==> src/rtl/fifo_rd_serializer.sv <==
// rtl/fifo_rd_serializer.sv - pops words from a FIFO and sends them as serial frames (start, data LSB first, optional parity, stop)
module fifo_rd_serializer #(
  parameter int DATA_WIDTH = 8
) (
  input  logic                  clk,
  input  logic                  rst_n,
  input  logic                  empty,
  input  logic [DATA_WIDTH-1:0] rd_data,
  output logic                  r_inc,
  input  logic [5:0]            prescale,
  input  logic                  par_en,
  input  logic                  par_typ,
  output logic                  tx_out,
  output logic                  busy
);

  localparam int IDX_W = (DATA_WIDTH > 1) ? $clog2(DATA_WIDTH) : 1;
  localparam logic [IDX_W-1:0] LAST_IDX = IDX_W'(DATA_WIDTH - 1);

  typedef enum logic [2:0] {
    IDLE   = 3'd0,
    LOAD   = 3'd1,
    START  = 3'd2,
    DATA   = 3'd3,
    PARITY = 3'd4,
    STOP   = 3'd5
  } state_t;

  state_t                state;
  logic [DATA_WIDTH-1:0] shift_q;
  logic [5:0]            pre_q;
  logic                  par_en_q;
  logic                  par_bit_q;
  logic [5:0]            bit_cnt;
  logic [IDX_W-1:0]      idx;
  logic [5:0]            pre_eff;
  logic                  bit_end;

  assign pre_eff = (prescale == 6'd0) ? 6'd1 : prescale;
  assign bit_end = (bit_cnt == 6'd0);

  // Outputs are registered alongside the state so they change only on clock edges.
  always_ff @(posedge clk or negedge rst_n) begin
    if (!rst_n) begin
      state     <= IDLE;
      shift_q   <= '0;
      pre_q     <= '0;
      par_en_q  <= 1'b0;
      par_bit_q <= 1'b0;
      bit_cnt   <= '0;
      idx       <= '0;
      r_inc     <= 1'b0;
      tx_out    <= 1'b1;
      busy      <= 1'b0;
    end else begin
      r_inc <= 1'b0;
      case (state)
        IDLE: begin
          tx_out <= 1'b1;
          busy   <= 1'b0;
          if (!empty) begin
            state <= LOAD;
            r_inc <= 1'b1;
            busy  <= 1'b1;
          end
        end
        LOAD: begin
          shift_q   <= rd_data;
          pre_q     <= pre_eff;
          par_en_q  <= par_en;
          par_bit_q <= (^rd_data) ^ par_typ;
          bit_cnt   <= pre_eff - 6'd1;
          state     <= START;
          tx_out    <= 1'b0;
        end
        START: begin
          if (bit_end) begin
            bit_cnt <= pre_q - 6'd1;
            idx     <= '0;
            state   <= DATA;
            tx_out  <= shift_q[0];
          end else begin
            bit_cnt <= bit_cnt - 6'd1;
          end
        end
        DATA: begin
          if (bit_end) begin
            bit_cnt <= pre_q - 6'd1;
            if (idx == LAST_IDX) begin
              if (par_en_q) begin
                state  <= PARITY;
                tx_out <= par_bit_q;
              end else begin
                state  <= STOP;
                tx_out <= 1'b1;
              end
            end else begin
              idx     <= idx + IDX_W'(1);
              shift_q <= shift_q >> 1;
              tx_out  <= shift_q[1];
            end
          end else begin
            bit_cnt <= bit_cnt - 6'd1;
          end
        end
        PARITY: begin
          if (bit_end) begin
            bit_cnt <= pre_q - 6'd1;
            state   <= STOP;
            tx_out  <= 1'b1;
          end else begin
            bit_cnt <= bit_cnt - 6'd1;
          end
        end
        STOP: begin
          // Only here is EMPTY sampled for the next word; a refill chains frames with one LOAD cycle.
          if (bit_end) begin
            if (!empty) begin
              state <= LOAD;
              r_inc <= 1'b1;
            end else begin
              state <= IDLE;
              busy  <= 1'b0;
            end
          end else begin
            bit_cnt <= bit_cnt - 6'd1;
          end
        end
        default: begin
          state  <= IDLE;
          tx_out <= 1'b1;
          busy   <= 1'b0;
        end
      endcase
    end
  end

endmodule

==> config.mk <==
export PLATFORM = ihp-sg13g2
export DESIGN_NAME = fifo_rd_serializer
export DESIGN_NICKNAME = d
export VERILOG_FILES = /design/src/rtl/fifo_rd_serializer.sv
export SDC_FILE = /design/constraint.sdc
export NUM_CORES = 1
export LEC_CHECK = 0
export BUFFER_PORTS_ARGS = -buffer_cell sg13g2_buf_4
export CORE_MARGIN = 20
export CORE_UTILIZATION = 54
export CTS_BUF_LIST = sg13g2_buf_8
export CTS_CLUSTER_DIAMETER = 150
export CTS_CLUSTER_SIZE = 4
export DETAILED_ROUTE_END_ITERATION = 6
export PLACE_DENSITY = 0.85
export SLEW_MARGIN = 20
export SYNTH_ARGS = -nofsm -noshare
export SYNTH_HDL_FRONTEND = slang
export SYNTH_SLANG_ARGS = --single-unit
==> constraint.sdc <==
create_clock -name clk -period 2 [get_ports clk]
set_clock_uncertainty 0.2 [all_clocks]
set_input_delay 0.6 -clock clk [delete_from_list [all_inputs] [get_ports clk]]
set_output_delay 0.6 -clock clk [all_outputs]
set_load 0.01 [all_outputs]
==> ihp-sg13g2_excerpts/config.mk <==
# Excerpt of ihp-sg13g2/config.mk
# A value set with ?= is a default, which the design's own settings replace.
export DONT_USE_CELLS += \
sg13g2_lgcp_1 \
sg13g2_sighold \
sg13g2_slgcp_1 \
sg13g2_dfrbp_2
export MIN_ROUTING_LAYER    ?= Metal2
export MAX_ROUTING_LAYER    ?= Metal5
==> ihp-sg13g2_excerpts/tech.lef <==
# Excerpt of ihp-sg13g2/lef/sg13g2_tech.lef
LAYER Metal1
  TYPE ROUTING ;
  DIRECTION HORIZONTAL ;
  PITCH 0.42 ;
  WIDTH 0.16 ;
END Metal1
LAYER Metal2
  TYPE ROUTING ;
  DIRECTION VERTICAL ;
  PITCH 0.48 ;
  WIDTH 0.20 ;
END Metal2
LAYER Metal3
  TYPE ROUTING ;
  DIRECTION HORIZONTAL ;
  PITCH 0.42 ;
  WIDTH 0.20 ;
END Metal3
LAYER Metal4
  TYPE ROUTING ;
  DIRECTION VERTICAL ;
  PITCH 0.48 ;
  WIDTH 0.20 ;
END Metal4
LAYER Metal5
  TYPE ROUTING ;
  DIRECTION HORIZONTAL ;
  PITCH 0.42 ;
  WIDTH 0.20 ;
END Metal5
# Excerpt of ihp-sg13g2/lef/sg13g2_stdcell.lef
SITE CoreSite
  CLASS CORE ;
  SIZE 0.48 BY 3.78 ;
END CoreSite
==> ihp-sg13g2_excerpts/setRC.tcl <==
# Excerpt of ihp-sg13g2/setRC.tcl
# Resistance in kohm and capacitance in pF, per um of wire. Final timing uses extracted values instead.
set_layer_rc -layer Metal2 -resistance 2.53519E-03 -capacitance 1.69121E-04
set_layer_rc -layer Metal3 -resistance 1.54329E-03 -capacitance 1.82832E-04
set_layer_rc -layer Metal4 -resistance 6.31424E-04 -capacitance 1.66454E-04
set_layer_rc -layer Metal5 -resistance 6.84051E-04 -capacitance 8.57431E-05
set_wire_rc -signal -resistance 2.07259E-03 -capacitance 1.73072E-04
set_wire_rc -clock -resistance 2.48603E-03 -capacitance 1.44812E-04
==> ihp-sg13g2_excerpts/cells.lib <==
/* Parts of the Liberty data used for synthesis and timing (excerpt, values as in the source). It
   holds, for a selection of cell families, the type with the most total area after synthesis. Some
   cells of the worst setup path after layout are included. Some of that path's arcs have their
   delay table, with only the index points near the path's slews and loads. Of an arc's conditions,
   only those that set its delay on the path are kept. Other cells, attributes and tables are
   omitted. */
/* ihp-sg13g2/lib/sg13g2_stdcell_typ_1p20V_25C.lib */
library (sg13g2_stdcell_typ_1p20V_25C) {
  delay_model : table_lookup;
  capacitive_load_unit (1,pf);
  leakage_power_unit : "1pW";
  time_unit : "1ns";
  voltage_unit : "1V";
  input_threshold_pct_fall : 50;
  input_threshold_pct_rise : 50;
  nom_temperature : 25;
  nom_voltage : 1.2;
  output_threshold_pct_fall : 50;
  output_threshold_pct_rise : 50;
  slew_lower_threshold_pct_fall : 20;
  slew_lower_threshold_pct_rise : 20;
  slew_upper_threshold_pct_fall : 80;
  slew_upper_threshold_pct_rise : 80;
  operating_conditions (sg13g2_stdcell_typ_1p20V_25C) {
    process : 1;
    temperature : 25;
    voltage : 1.2;
  }
  lu_table_template (TIMING_DELAY_7x7ds1) {
    variable_1 : input_net_transition;
    variable_2 : total_output_net_capacitance;
  }
  cell (sg13g2_a21oi_1) {
    area : 9.072;
    cell_leakage_power : 114.477;
    pin (Y) {
      direction : "output";
      function : "!((A1*A2)+B1)";
      timing () {
        related_pin : "A1";
        timing_sense : negative_unate;
        timing_type : combinational;
        cell_fall (TIMING_DELAY_7x7ds1) {
          index_1 ("0.0966, 0.174");
          index_2 ("0.001, 0.0234");
          values ( \
            "0.0686326, 0.176287", \
            "0.0868663, 0.213236" \
          );
        }
      }
      timing () {
        related_pin : "B1";
        timing_sense : negative_unate;
        timing_type : combinational;
        when : "(A1 * !A2)";
        cell_rise (TIMING_DELAY_7x7ds1) {
          index_1 ("0.0186, 0.0966");
          index_2 ("0.001, 0.0234");
          values ( \
            "0.0442518, 0.177882", \
            "0.0714742, 0.213119" \
          );
        }
      }
    }
    pin (A1) {
      direction : "input";
      capacitance : 0.00301392;
      rise_capacitance : 0.00298592;
      fall_capacitance : 0.00304192;
    }
    pin (A2) {
      direction : "input";
      capacitance : 0.00304949;
      rise_capacitance : 0.00309582;
      fall_capacitance : 0.00300316;
    }
    pin (B1) {
      direction : "input";
      capacitance : 0.00287829;
      rise_capacitance : 0.0029488;
      fall_capacitance : 0.00280779;
    }
  }
  cell (sg13g2_buf_1) {
    area : 7.2576;
    pin (X) {
      direction : "output";
      function : "A";
      timing () {
        related_pin : "A";
        timing_sense : positive_unate;
        timing_type : combinational;
        cell_rise (TIMING_DELAY_7x7ds1) {
          index_1 ("0.3294, 0.6408");
          index_2 ("0.001, 0.0234");
          values ( \
            "0.132908, 0.202704", \
            "0.172056, 0.249008" \
          );
        }
      }
    }
    pin (A) {
      direction : "input";
      capacitance : 0.00226339;
      rise_capacitance : 0.00229273;
      fall_capacitance : 0.00223405;
    }
  }
  cell (sg13g2_dfrbpq_1) {
    area : 48.9888;
    cell_leakage_power : 510.516;
    pin (Q) {
      direction : "output";
      function : "IQ";
      timing () {
        related_pin : "CLK";
        timing_sense : non_unate;
        timing_type : rising_edge;
        cell_fall (TIMING_DELAY_7x7ds1) {
          index_1 ("0.0186, 0.0966");
          index_2 ("0.001, 0.0234");
          values ( \
            "0.154285, 0.209118", \
            "0.191894, 0.246853" \
          );
        }
      }
    }
    pin (CLK) {
      direction : "input";
      capacitance : 0.00276968;
      rise_capacitance : 0.00296935;
      fall_capacitance : 0.00253673;
    }
    pin (D) {
      direction : "input";
      capacitance : 0.00141962;
      rise_capacitance : 0.00140953;
      fall_capacitance : 0.00142972;
    }
    pin (RESET_B) {
      direction : "input";
      capacitance : 0.00508666;
      rise_capacitance : 0.00509659;
      fall_capacitance : 0.00507838;
    }
    ff (IQ,IQN) {
      clear : "RESET_B'";
      clocked_on : "CLK";
      next_state : "D";
    }
  }
  cell (sg13g2_mux2_1) {
    area : 18.144;
    cell_leakage_power : 246.339;
    pin (X) {
      direction : "output";
      function : "(!S*A0)+(S*A1)";
    }
    pin (A0) {
      direction : "input";
      capacitance : 0.00278055;
      rise_capacitance : 0.00282301;
      fall_capacitance : 0.00273808;
    }
    pin (A1) {
      direction : "input";
      capacitance : 0.00288461;
      rise_capacitance : 0.0029269;
      fall_capacitance : 0.00284232;
    }
    pin (S) {
      direction : "input";
      capacitance : 0.00505031;
      rise_capacitance : 0.00509659;
      fall_capacitance : 0.00500403;
    }
  }
  cell (sg13g2_nor2_1) {
    area : 7.2576;
    cell_leakage_power : 82.9235;
    pin (Y) {
      direction : "output";
      function : "!(A+B)";
      timing () {
        related_pin : "B";
        timing_sense : negative_unate;
        timing_type : combinational;
        cell_rise (TIMING_DELAY_7x7ds1) {
          index_1 ("0.0186, 0.0966");
          index_2 ("0.0234, 0.039, 0.0648");
          values ( \
            "0.167884, 0.257977, 0.406183", \
            "0.203188, 0.293381, 0.442158" \
          );
        }
      }
    }
    pin (A) {
      direction : "input";
      capacitance : 0.00304068;
      rise_capacitance : 0.00301218;
      fall_capacitance : 0.00306918;
    }
    pin (B) {
      direction : "input";
      capacitance : 0.00291906;
      rise_capacitance : 0.00299277;
      fall_capacitance : 0.00284534;
    }
  }
  cell (sg13g2_o21ai_1) {
    area : 9.072;
    cell_leakage_power : 126.64;
    pin (Y) {
      direction : "output";
      function : "!((A1+A2)*B1)";
    }
    pin (A1) {
      direction : "input";
      capacitance : 0.00337155;
      rise_capacitance : 0.00346418;
      fall_capacitance : 0.00327892;
    }
    pin (A2) {
      direction : "input";
      capacitance : 0.0033406;
      rise_capacitance : 0.00352754;
      fall_capacitance : 0.00315366;
    }
    pin (B1) {
      direction : "input";
      capacitance : 0.00320963;
      rise_capacitance : 0.00329962;
      fall_capacitance : 0.00311964;
    }
  }
  cell (sg13g2_or3_1) {
    area : 12.7008;
    pin (X) {
      direction : "output";
      function : "(A+B+C)";
      timing () {
        related_pin : "A";
        timing_sense : positive_unate;
        timing_type : combinational;
        cell_fall (TIMING_DELAY_7x7ds1) {
          index_1 ("0.0186, 0.0966");
          index_2 ("0.001, 0.0234, 0.039");
          values ( \
            "0.132965, 0.207909, 0.245782", \
            "0.159973, 0.235072, 0.273302" \
          );
        }
      }
    }
    pin (A) {
      direction : "input";
      capacitance : 0.00259423;
      rise_capacitance : 0.00260481;
      fall_capacitance : 0.00258366;
    }
    pin (B) {
      direction : "input";
      capacitance : 0.00252763;
      rise_capacitance : 0.00256438;
      fall_capacitance : 0.00249088;
    }
    pin (C) {
      direction : "input";
      capacitance : 0.00240308;
      rise_capacitance : 0.00249939;
      fall_capacitance : 0.00230678;
    }
  }
}
## Yosys cells after proc, flatten, opt, wreduce, memory -nomap -nowiden

Index checks and enable logic that the tools add are counted.

| storage, ports and cells | value |
|---|---|
| logic and storage cells | 79 |
| memory bits (read-only) | 0 |
| memory bits (writable) | 0 |
| memories | 0 |
| bits in registers | 31 |
| latch bits | 0 |
| output and inout bits | 3 |

| cells by class | value |
|---|---|
| shift operators | 0 |
| eq/ne operators | 15 |
| multipliers | 0 |
| reductions and logical operators | 15 |
| add/sub/neg operators | 4 |
| bitwise logic cells | 3 |
| multiplexer cells | 32 |
| order comparisons | 0 |
| divide/modulo/power cells | 0 |

Operators by type and width:

| cell | count |
|---|---|
| 2-to-1 mux 3 bit | 9 |
| 2-to-1 mux 6 bit | 3 |
| inequality test 2 bit (second input constant) | 9 |
| case mux 3 bit (6 select lines) | 1 |
| case mux 6 bit (3 select lines) | 1 |
| subtractor 6 x 1 -> 6 bit (second input constant) | 3 |
| 2-to-1 mux 8 bit | 2 |
| case mux 8 bit (2 select lines) | 1 |
| logical NOT 6 bit | 2 |
| 2-to-1 mux 1 bit | 11 |
| == test 3 bit (second input constant) | 3 |
| AND reduction 4 bit | 2 |
| XOR reduction 8 bit | 1 |
| == test 3 x 2 -> 1 bit (second input constant) | 2 |
| case mux 3 bit (2 select lines) | 1 |
| AND reduction 3 bit | 2 |
| AND reduction 6 bit | 1 |
| case mux 1 bit (5 select lines) | 1 |
| nonzero test 2 bit | 2 |
| OR reduction 4 bit | 1 |
| adder 3 x 1 -> 3 bit (second input constant) | 1 |
| == test 3 x 1 -> 1 bit (second input constant) | 1 |
| logical NOT 3 bit | 1 |
| case mux 1 bit (3 select lines) | 1 |
| other kinds (6) | 7 |

## Longest topological paths before layout

| depth | value |
|---|---|
| depth after elaboration | 4 |
| gate-level depth with buffers | 8 |
| gate-level depth less buffers | 6 |

## Worst setup path before layout

OpenSTA, ideal clock, no wires.

| path | value |
|---|---|
| path kind | input to register |
| from | input port prescale[3] |
| to | register bit_cnt[4] |
| stages on the path | 6 |
| arrival time | 1.226 ns |
| setup time | 0.125 ns |
| slack | 0.449 ns |
| cells stage by stage | nor4_1 > nand2_1 > mux2_1 > a22oi_1 > a221oi_1 > a21oi_1 |

| on the way | value |
|---|---|
| cells in the longest elaborated chain, start to end | 4 |

Ends and longest elaborated chain:

| item | line | RTL |
|---|---|---|
| from (decl) | 10 | `input logic [5:0] prescale,` |
| logical NOT 6 bit | 39 | `assign pre_eff = (prescale == 6'd0) ? 6'd1 : prescale;` |
| 2-to-1 mux 6 bit (*) | 39 |  |
| subtractor 6 x 1 -> 6 bit (*) | 72 | `bit_cnt <= pre_eff - 6'd1;` |
| case mux 6 bit (3 select lines) (*) | 57 | `case (state)` |
| to (signal assigned) | 72 |  |
| to (signal assigned) | 78 | `bit_cnt <= pre_q - 6'd1;` |
| to (signal assigned) | 83 | `bit_cnt <= bit_cnt - 6'd1;` |
| to (decl) | 34 | `logic [5:0] bit_cnt;` |

Mark *: on every way between the ends. The rest lies on a longest branch, timed or not.
A chain may end at the register's enable or synchronous reset.

## Final worst setup path

| path | value |
|---|---|
| from | register bit_cnt[0] |
| to | register shift_q[6] |

| on the way | value |
|---|---|
| cells in the longest elaborated chain, start to end | 3 |

Ends and longest elaborated chain:

| item | line | RTL |
|---|---|---|
| logical NOT 6 bit | 40 | `assign bit_end = (bit_cnt == 6'd0);` |
| inequality test 2 bit (no line) | -- |  |
| AND reduction 3 bit (no line) | -- |  |
| to (signal assigned) | 68 | `shift_q <= rd_data;` |
| to (signal assigned) | 99 | `shift_q <= shift_q >> 1;` |
| to (decl) | 30 | `logic [DATA_WIDTH-1:0] shift_q;` |

No other way between the ends.

## The excerpt's cells in the synthesized netlist

Cells by type:

| library cell | count | area (sq um) |
|---|---|---|
| dfrbpq_1 | 31 | 1518.7 |
| mux2_1 | 21 | 381.0 |
| o21ai_1 | 25 | 226.8 |
| a21oi_1 | 19 | 172.4 |
| nor2_1 | 14 | 101.6 |
| or3_1 | 3 | 38.1 |
| buf_1 | 3 | 21.8 |
| other types (23) | 110 | 1099.3 |
| all cells | 226 | 3559.6 |

## Cell delays on the worst setup path of the routed design

Loads are pin plus wire capacitance. Wire resistance can move a delay away from a plain table lookup.

| start of the path | value |
|---|---|
| path kind | register to register |
| launch clock arrival | 0.1642 ns |

Arcs:

| library cell | pins | transitions | wire delay to the input (ns) | input slew (ns) | load capacitance (pF) | cell delay (ns) | arrival at the output (ns) |
|---|---|---|---|---|---|---|---|
| dfrbpq_1 | CLK->Q | rise->fall | 0.0000 | 0.0232 | 0.0191 | 0.2006 | 0.3649 |
| or3_1 | A->X | fall->fall | 0.0002 | 0.0663 | 0.0300 | 0.2404 | 0.6054 |
| nor2_2 | A->Y | fall->rise | 0.0004 | 0.1119 | 0.0266 | 0.1508 | 0.7566 |
| a21oi_1 | A1->Y | rise->fall | 0.0007 | 0.1278 | 0.0036 | 0.0893 | 0.8466 |
| nor2_1 | B->Y | fall->rise | 0.0000 | 0.0593 | 0.0490 | 0.3335 | 1.1801 |
| buf_1 | A->X | rise->rise | 0.0006 | 0.4104 | 0.0121 | 0.1786 | 1.3593 |
| nor2_1 | B->Y | rise->fall | 0.0001 | 0.0664 | 0.0037 | 0.0431 | 1.4024 |
| a21oi_1 | B1->Y | fall->rise | 0.0000 | 0.0277 | 0.0034 | 0.0621 | 1.4646 |

| at the end point | value |
|---|---|
| arrival time | 1.4646 ns |
| data required time | 1.8422 ns |
| slack | 0.3777 ns |

==> qor.log <==
qor: cells_and_area.num-nets-final 284
qor: routing.detail-route-antenna-nets 0
qor: cells_and_area.drive_gt1_share 14.39%
qor: placement.dpl_cell_area 0.003886 sq mm
qor: logic_synthesis.postSynthCellCount 226
qor: critical_path.r2r.worst_path.cells 7
qor: sta.min_period 1.622 ns
qor: clock_network.root_buffer sg13g2_buf_8
qor: critical_path.crit_required 1.84 ns
qor: power_and_ir_drop.power.density 545.8 mW/mm^2
qor: sta.timing.final.max_slew_violations 0
qor: routing.firstDrtPassIters 4
qor: logic_synthesis.synth_compound_area_share 17.83%
qor: cells_and_area.layout.area.seq 0.001519 sq mm
qor: sta.final_setup_violations 0
qor: global_route.grt_first_pass_wirelength 10680 um
qor: logic_synthesis.synthMuxAreaShare 10.70%
qor: logic_synthesis.syn_area_per_cell 15.75 sq um
qor: routing.vias_per_cell 6.750
qor: routing.vias 1782
qor: global_route.grt_start_max_net_pins 9
qor: logic_synthesis.synth_xor_area_share 4.078%
qor: logic_synthesis.yosysMostFrequentCell sg13g2_dfrbpq_1
qor: critical_path.worstSetupPathDepth 7
qor: floorplan.die_w 121.2 um
qor: sta.fmax 0.6164 GHz
qor: power_and_ir_drop.ir_worst_vdd 0.003149 V
qor: power_and_ir_drop.p_leak 150.8 nW
qor: cells_and_area.layout.cell_area.non_filler 0.004104 sq mm
qor: placement.dpl.hpwl 4794 um
qor: status.status finished, final reports clean
qor: cells_and_area.final_util 67.32%
qor: critical_path.critical_path.cell_chain or3_1 > nor2_2 > a21oi_1 > nor2_1 > buf_1 > nor2_1 > a21oi_1
qor: clock_network.cts_buf_count 9
qor: floorplan.floorplan.initialDensity 58.39%
qor: logic_synthesis.synth.top_cells.by_area sg13g2_dfrbpq_1, sg13g2_mux2_1, sg13g2_o21ai_1, sg13g2_a21oi_1, sg13g2_a221oi_1
qor: global_route.antenna_found_initial 0
qor: clock_network.cts_tree done
qor: cells_and_area.area_growth_syn_to_layout 15.29%
qor: floorplan.placementRows 20
qor: placement.pre_cts_slack 0.2580 ns
qor: sta.tightestPinTransition 0.4104 ns
qor: clock_network.clkLatencyLatePin 0.17 ns
qor: routing.drt_drc_violations_left 0
qor: floorplan.floorplan.core_area 0.006096 sq mm
qor: critical_path.kind_of_launch_point_of_the_worst_setup_path flip-flop
qor: logic_synthesis.synth_comb_area_leader simple AND/OR/NAND/NOR gates
qor: critical_path.cp_slowest_stage_delay 0.33 ns
qor: logic_synthesis.ys_ff_latch 31
qor: sta.timing.max_slew.rel_slack 83.63%
qor: clock_network.post_cts.repair.setup_buffers 0
qor: logic_synthesis.post_synth_most_frequent_cells sg13g2_dfrbpq_1, sg13g2_o21ai_1, sg13g2_mux2_1
qor: routing.postRouteWirelength 6317 um
qor: critical_path.critPathCaptureType flip-flop
qor: global_route.overall_overflow_remaining_after_global_route 0
qor: logic_synthesis.synth.yosys.warnings 1
qor: routing.drt_iter0_drc 105
qor: critical_path.critPathSlowestCell sg13g2_nor2_1
qor: clock_network.cts.clk_slew.worst_paths 0.03 ns
qor: floorplan.die_height 121.2 um
qor: global_route.grt_pass1_vias 1775
qor: critical_path.critPathBufInv 1
qor: sta.timing.final.crit_share 81.12%
qor: sta.setup_slack 0.3777 ns
qor: clock_network.cts_max_path_buffers 2
qor: sta.fin_worst_hold_slack 0.08452 ns
qor: worst_hold_path.worst_hold_depth 2
qor: sta.fanout_violations 0
qor: clock_network.holdBufCountCts 0
qor: logic_synthesis.share_of_the_synthesized_area_in_the_top_cell_type 42.66%
qor: floorplan.die_area 0.01469 sq mm
qor: logic_synthesis.synth_nets 245
qor: global_route.total_global_route_track_usage 6.614%
qor: cells_and_area.filler_cell_count 300
qor: floorplan.ioPinCount 22
qor: logic_synthesis.syn-cell-area 0.003560 sq mm
qor: clock_network.cts-resized-gates 0
qor: critical_path.worstSetupPathType reg -> reg
qor: sta.setup_repair_after_global_routing_missed_its_margin false
qor: sta.setup-tns-final 0 ns
qor: logic_synthesis.postSynth.topFlopCell sg13g2_dfrbpq_1
qor: run.max_capacitance_violation_total 0
qor: routing.post_drt_wl_per_cell 23.93 um
qor: cells_and_area.multiInputGateArea 0.001872 sq mm
qor: placement.gp_congestion 0.4769
qor: worst_hold_path.hold_path_class reg -> reg
qor: cells_and_area.diodes 0
qor: logic_synthesis.yosysUniqueCellTypes 30
qor: critical_path.critical_path.top_delay_family simple AND/OR/NAND/NOR gates
qor: logic_synthesis.yosys.area_share.simple 19.98%
qor: logic_synthesis.sequential_share_of_the_synthesized_area 42.66%
qor: clock_network.htree_levels 3
qor: critical_path.critical_path_peak_fanout 8
qor: floorplan.number_of_tapcells 0
qor: critical_path.cp.arrival 1.46 ns
qor: sta.hold_violations 0
qor: logic_synthesis.netlist.top_cell.by_area sg13g2_dfrbpq_1
qor: placement.io_buffer_count 21
qor: clock_network.cts_sinks 31
[cells by family after synthesis]
kind of cell,Yosys count
AO/OA/AOI/OAI,62
XOR/XNOR,10
buffers and inverters,23
flip-flops,31
multiplexers,21
AND/OR/NAND/NOR,79
[worst paths after layout]
| check | startpoint | to | slack (ns) |
|---|---|---|---|
| worst max-delay path | bit_cnt[0] | shift_q[6] | 0.38 |
| worst min-delay path | par_bit_q | par_bit_q | 0.08 |
| worst max register to register | bit_cnt[0] | shift_q[6] | 0.38 |
| worst min register to register | par_bit_q | par_bit_q | 0.08 |
| max in group asynchronous | rst_n | bit_cnt[0] | 0.86 |
| min in group asynchronous | rst_n | shift_q[7] | 0.43 |
[sequential cells by signal, indices dropped and copies added (netlist names)]
| register | flops |
|---|---|
| shift_q | 8 |
| idx | 3 |
| par_bit_q | 1 |
| tx_out | 1 |
| pre_q | 6 |
| r_inc | 1 |
| bit_cnt | 6 |
| busy | 1 |
| state | 3 |
| par_en_q | 1 |
[worst min-delay path, delay by kind of cell (launching register included)]
family	cells	cell delay, ns
DFF	1	0.17
and+or+nand+nor	1	0.04
AOI/OAI and AO/OA	1	0.04
[power by group]
part           total [mW]  internal [mW]  switching [mW]
Clock               0.502          0.330           0.172
Sequential           1.20           1.10           0.100
Combinational       0.536          0.277           0.259
[routing by layer]
metal	vias up	wire, um	track usage, %
Metal1	913	-	-
Metal2	818	3160	16.55
Metal3	48	2907	10.57
Metal4	3	239	0.06581
Metal5	-	9	0
[cell type report]
| cell class | count | area share [%] |
|---|---|---|
| Inverter | 16 | 2.166 |
| Clock buffer | 9 | 5.172 |
| Multi-Input combinational cell | 172 | 45.62 |
| Sequential cell | 31 | 37.00 |
| Clock inverter | 1 | 0.1326 |
| Timing Repair Buffer | 35 | 9.903 |
[through the flow]
step / std cells / total power, mW
after floorplan: 226 / 1.595
after global placement: 254 / 1.707
after detailed placement: 254 / 1.736
after CTS: 264 / 2.250
after global routing: 264 / 2.347
final: 264 / 2.240
[cells in the final DEF (no fill, tap or decap), types with 3 or more instances in the layout]
cell type / Yosys / routed
sg13g2_nor2b_1: 3 / 3
sg13g2_or2_1: 4 / 4
sg13g2_nor2_1: 14 / 14
sg13g2_nor2_2: 3 / 3
sg13g2_a21oi_1: 19 / 19
sg13g2_a22oi_1: 6 / 6
sg13g2_xor2_1: 3 / 3
sg13g2_mux2_1: 21 / 21
sg13g2_or3_1: 3 / 3
sg13g2_buf_8: 0 / 9
sg13g2_and2_1: 3 / 3
sg13g2_nand3_1: 11 / 11
sg13g2_o21ai_1: 25 / 25
sg13g2_nand2b_1: 6 / 6
sg13g2_nor3_1: 11 / 11
sg13g2_xnor2_1: 7 / 7
sg13g2_buf_1: 3 / 14
sg13g2_a221oi_1: 9 / 9
sg13g2_inv_1: 15 / 16
sg13g2_buf_4: 4 / 21
sg13g2_nand2_1: 13 / 13
sg13g2_dfrbpq_1: 31 / 31
(Power assumes the default switching activity.)
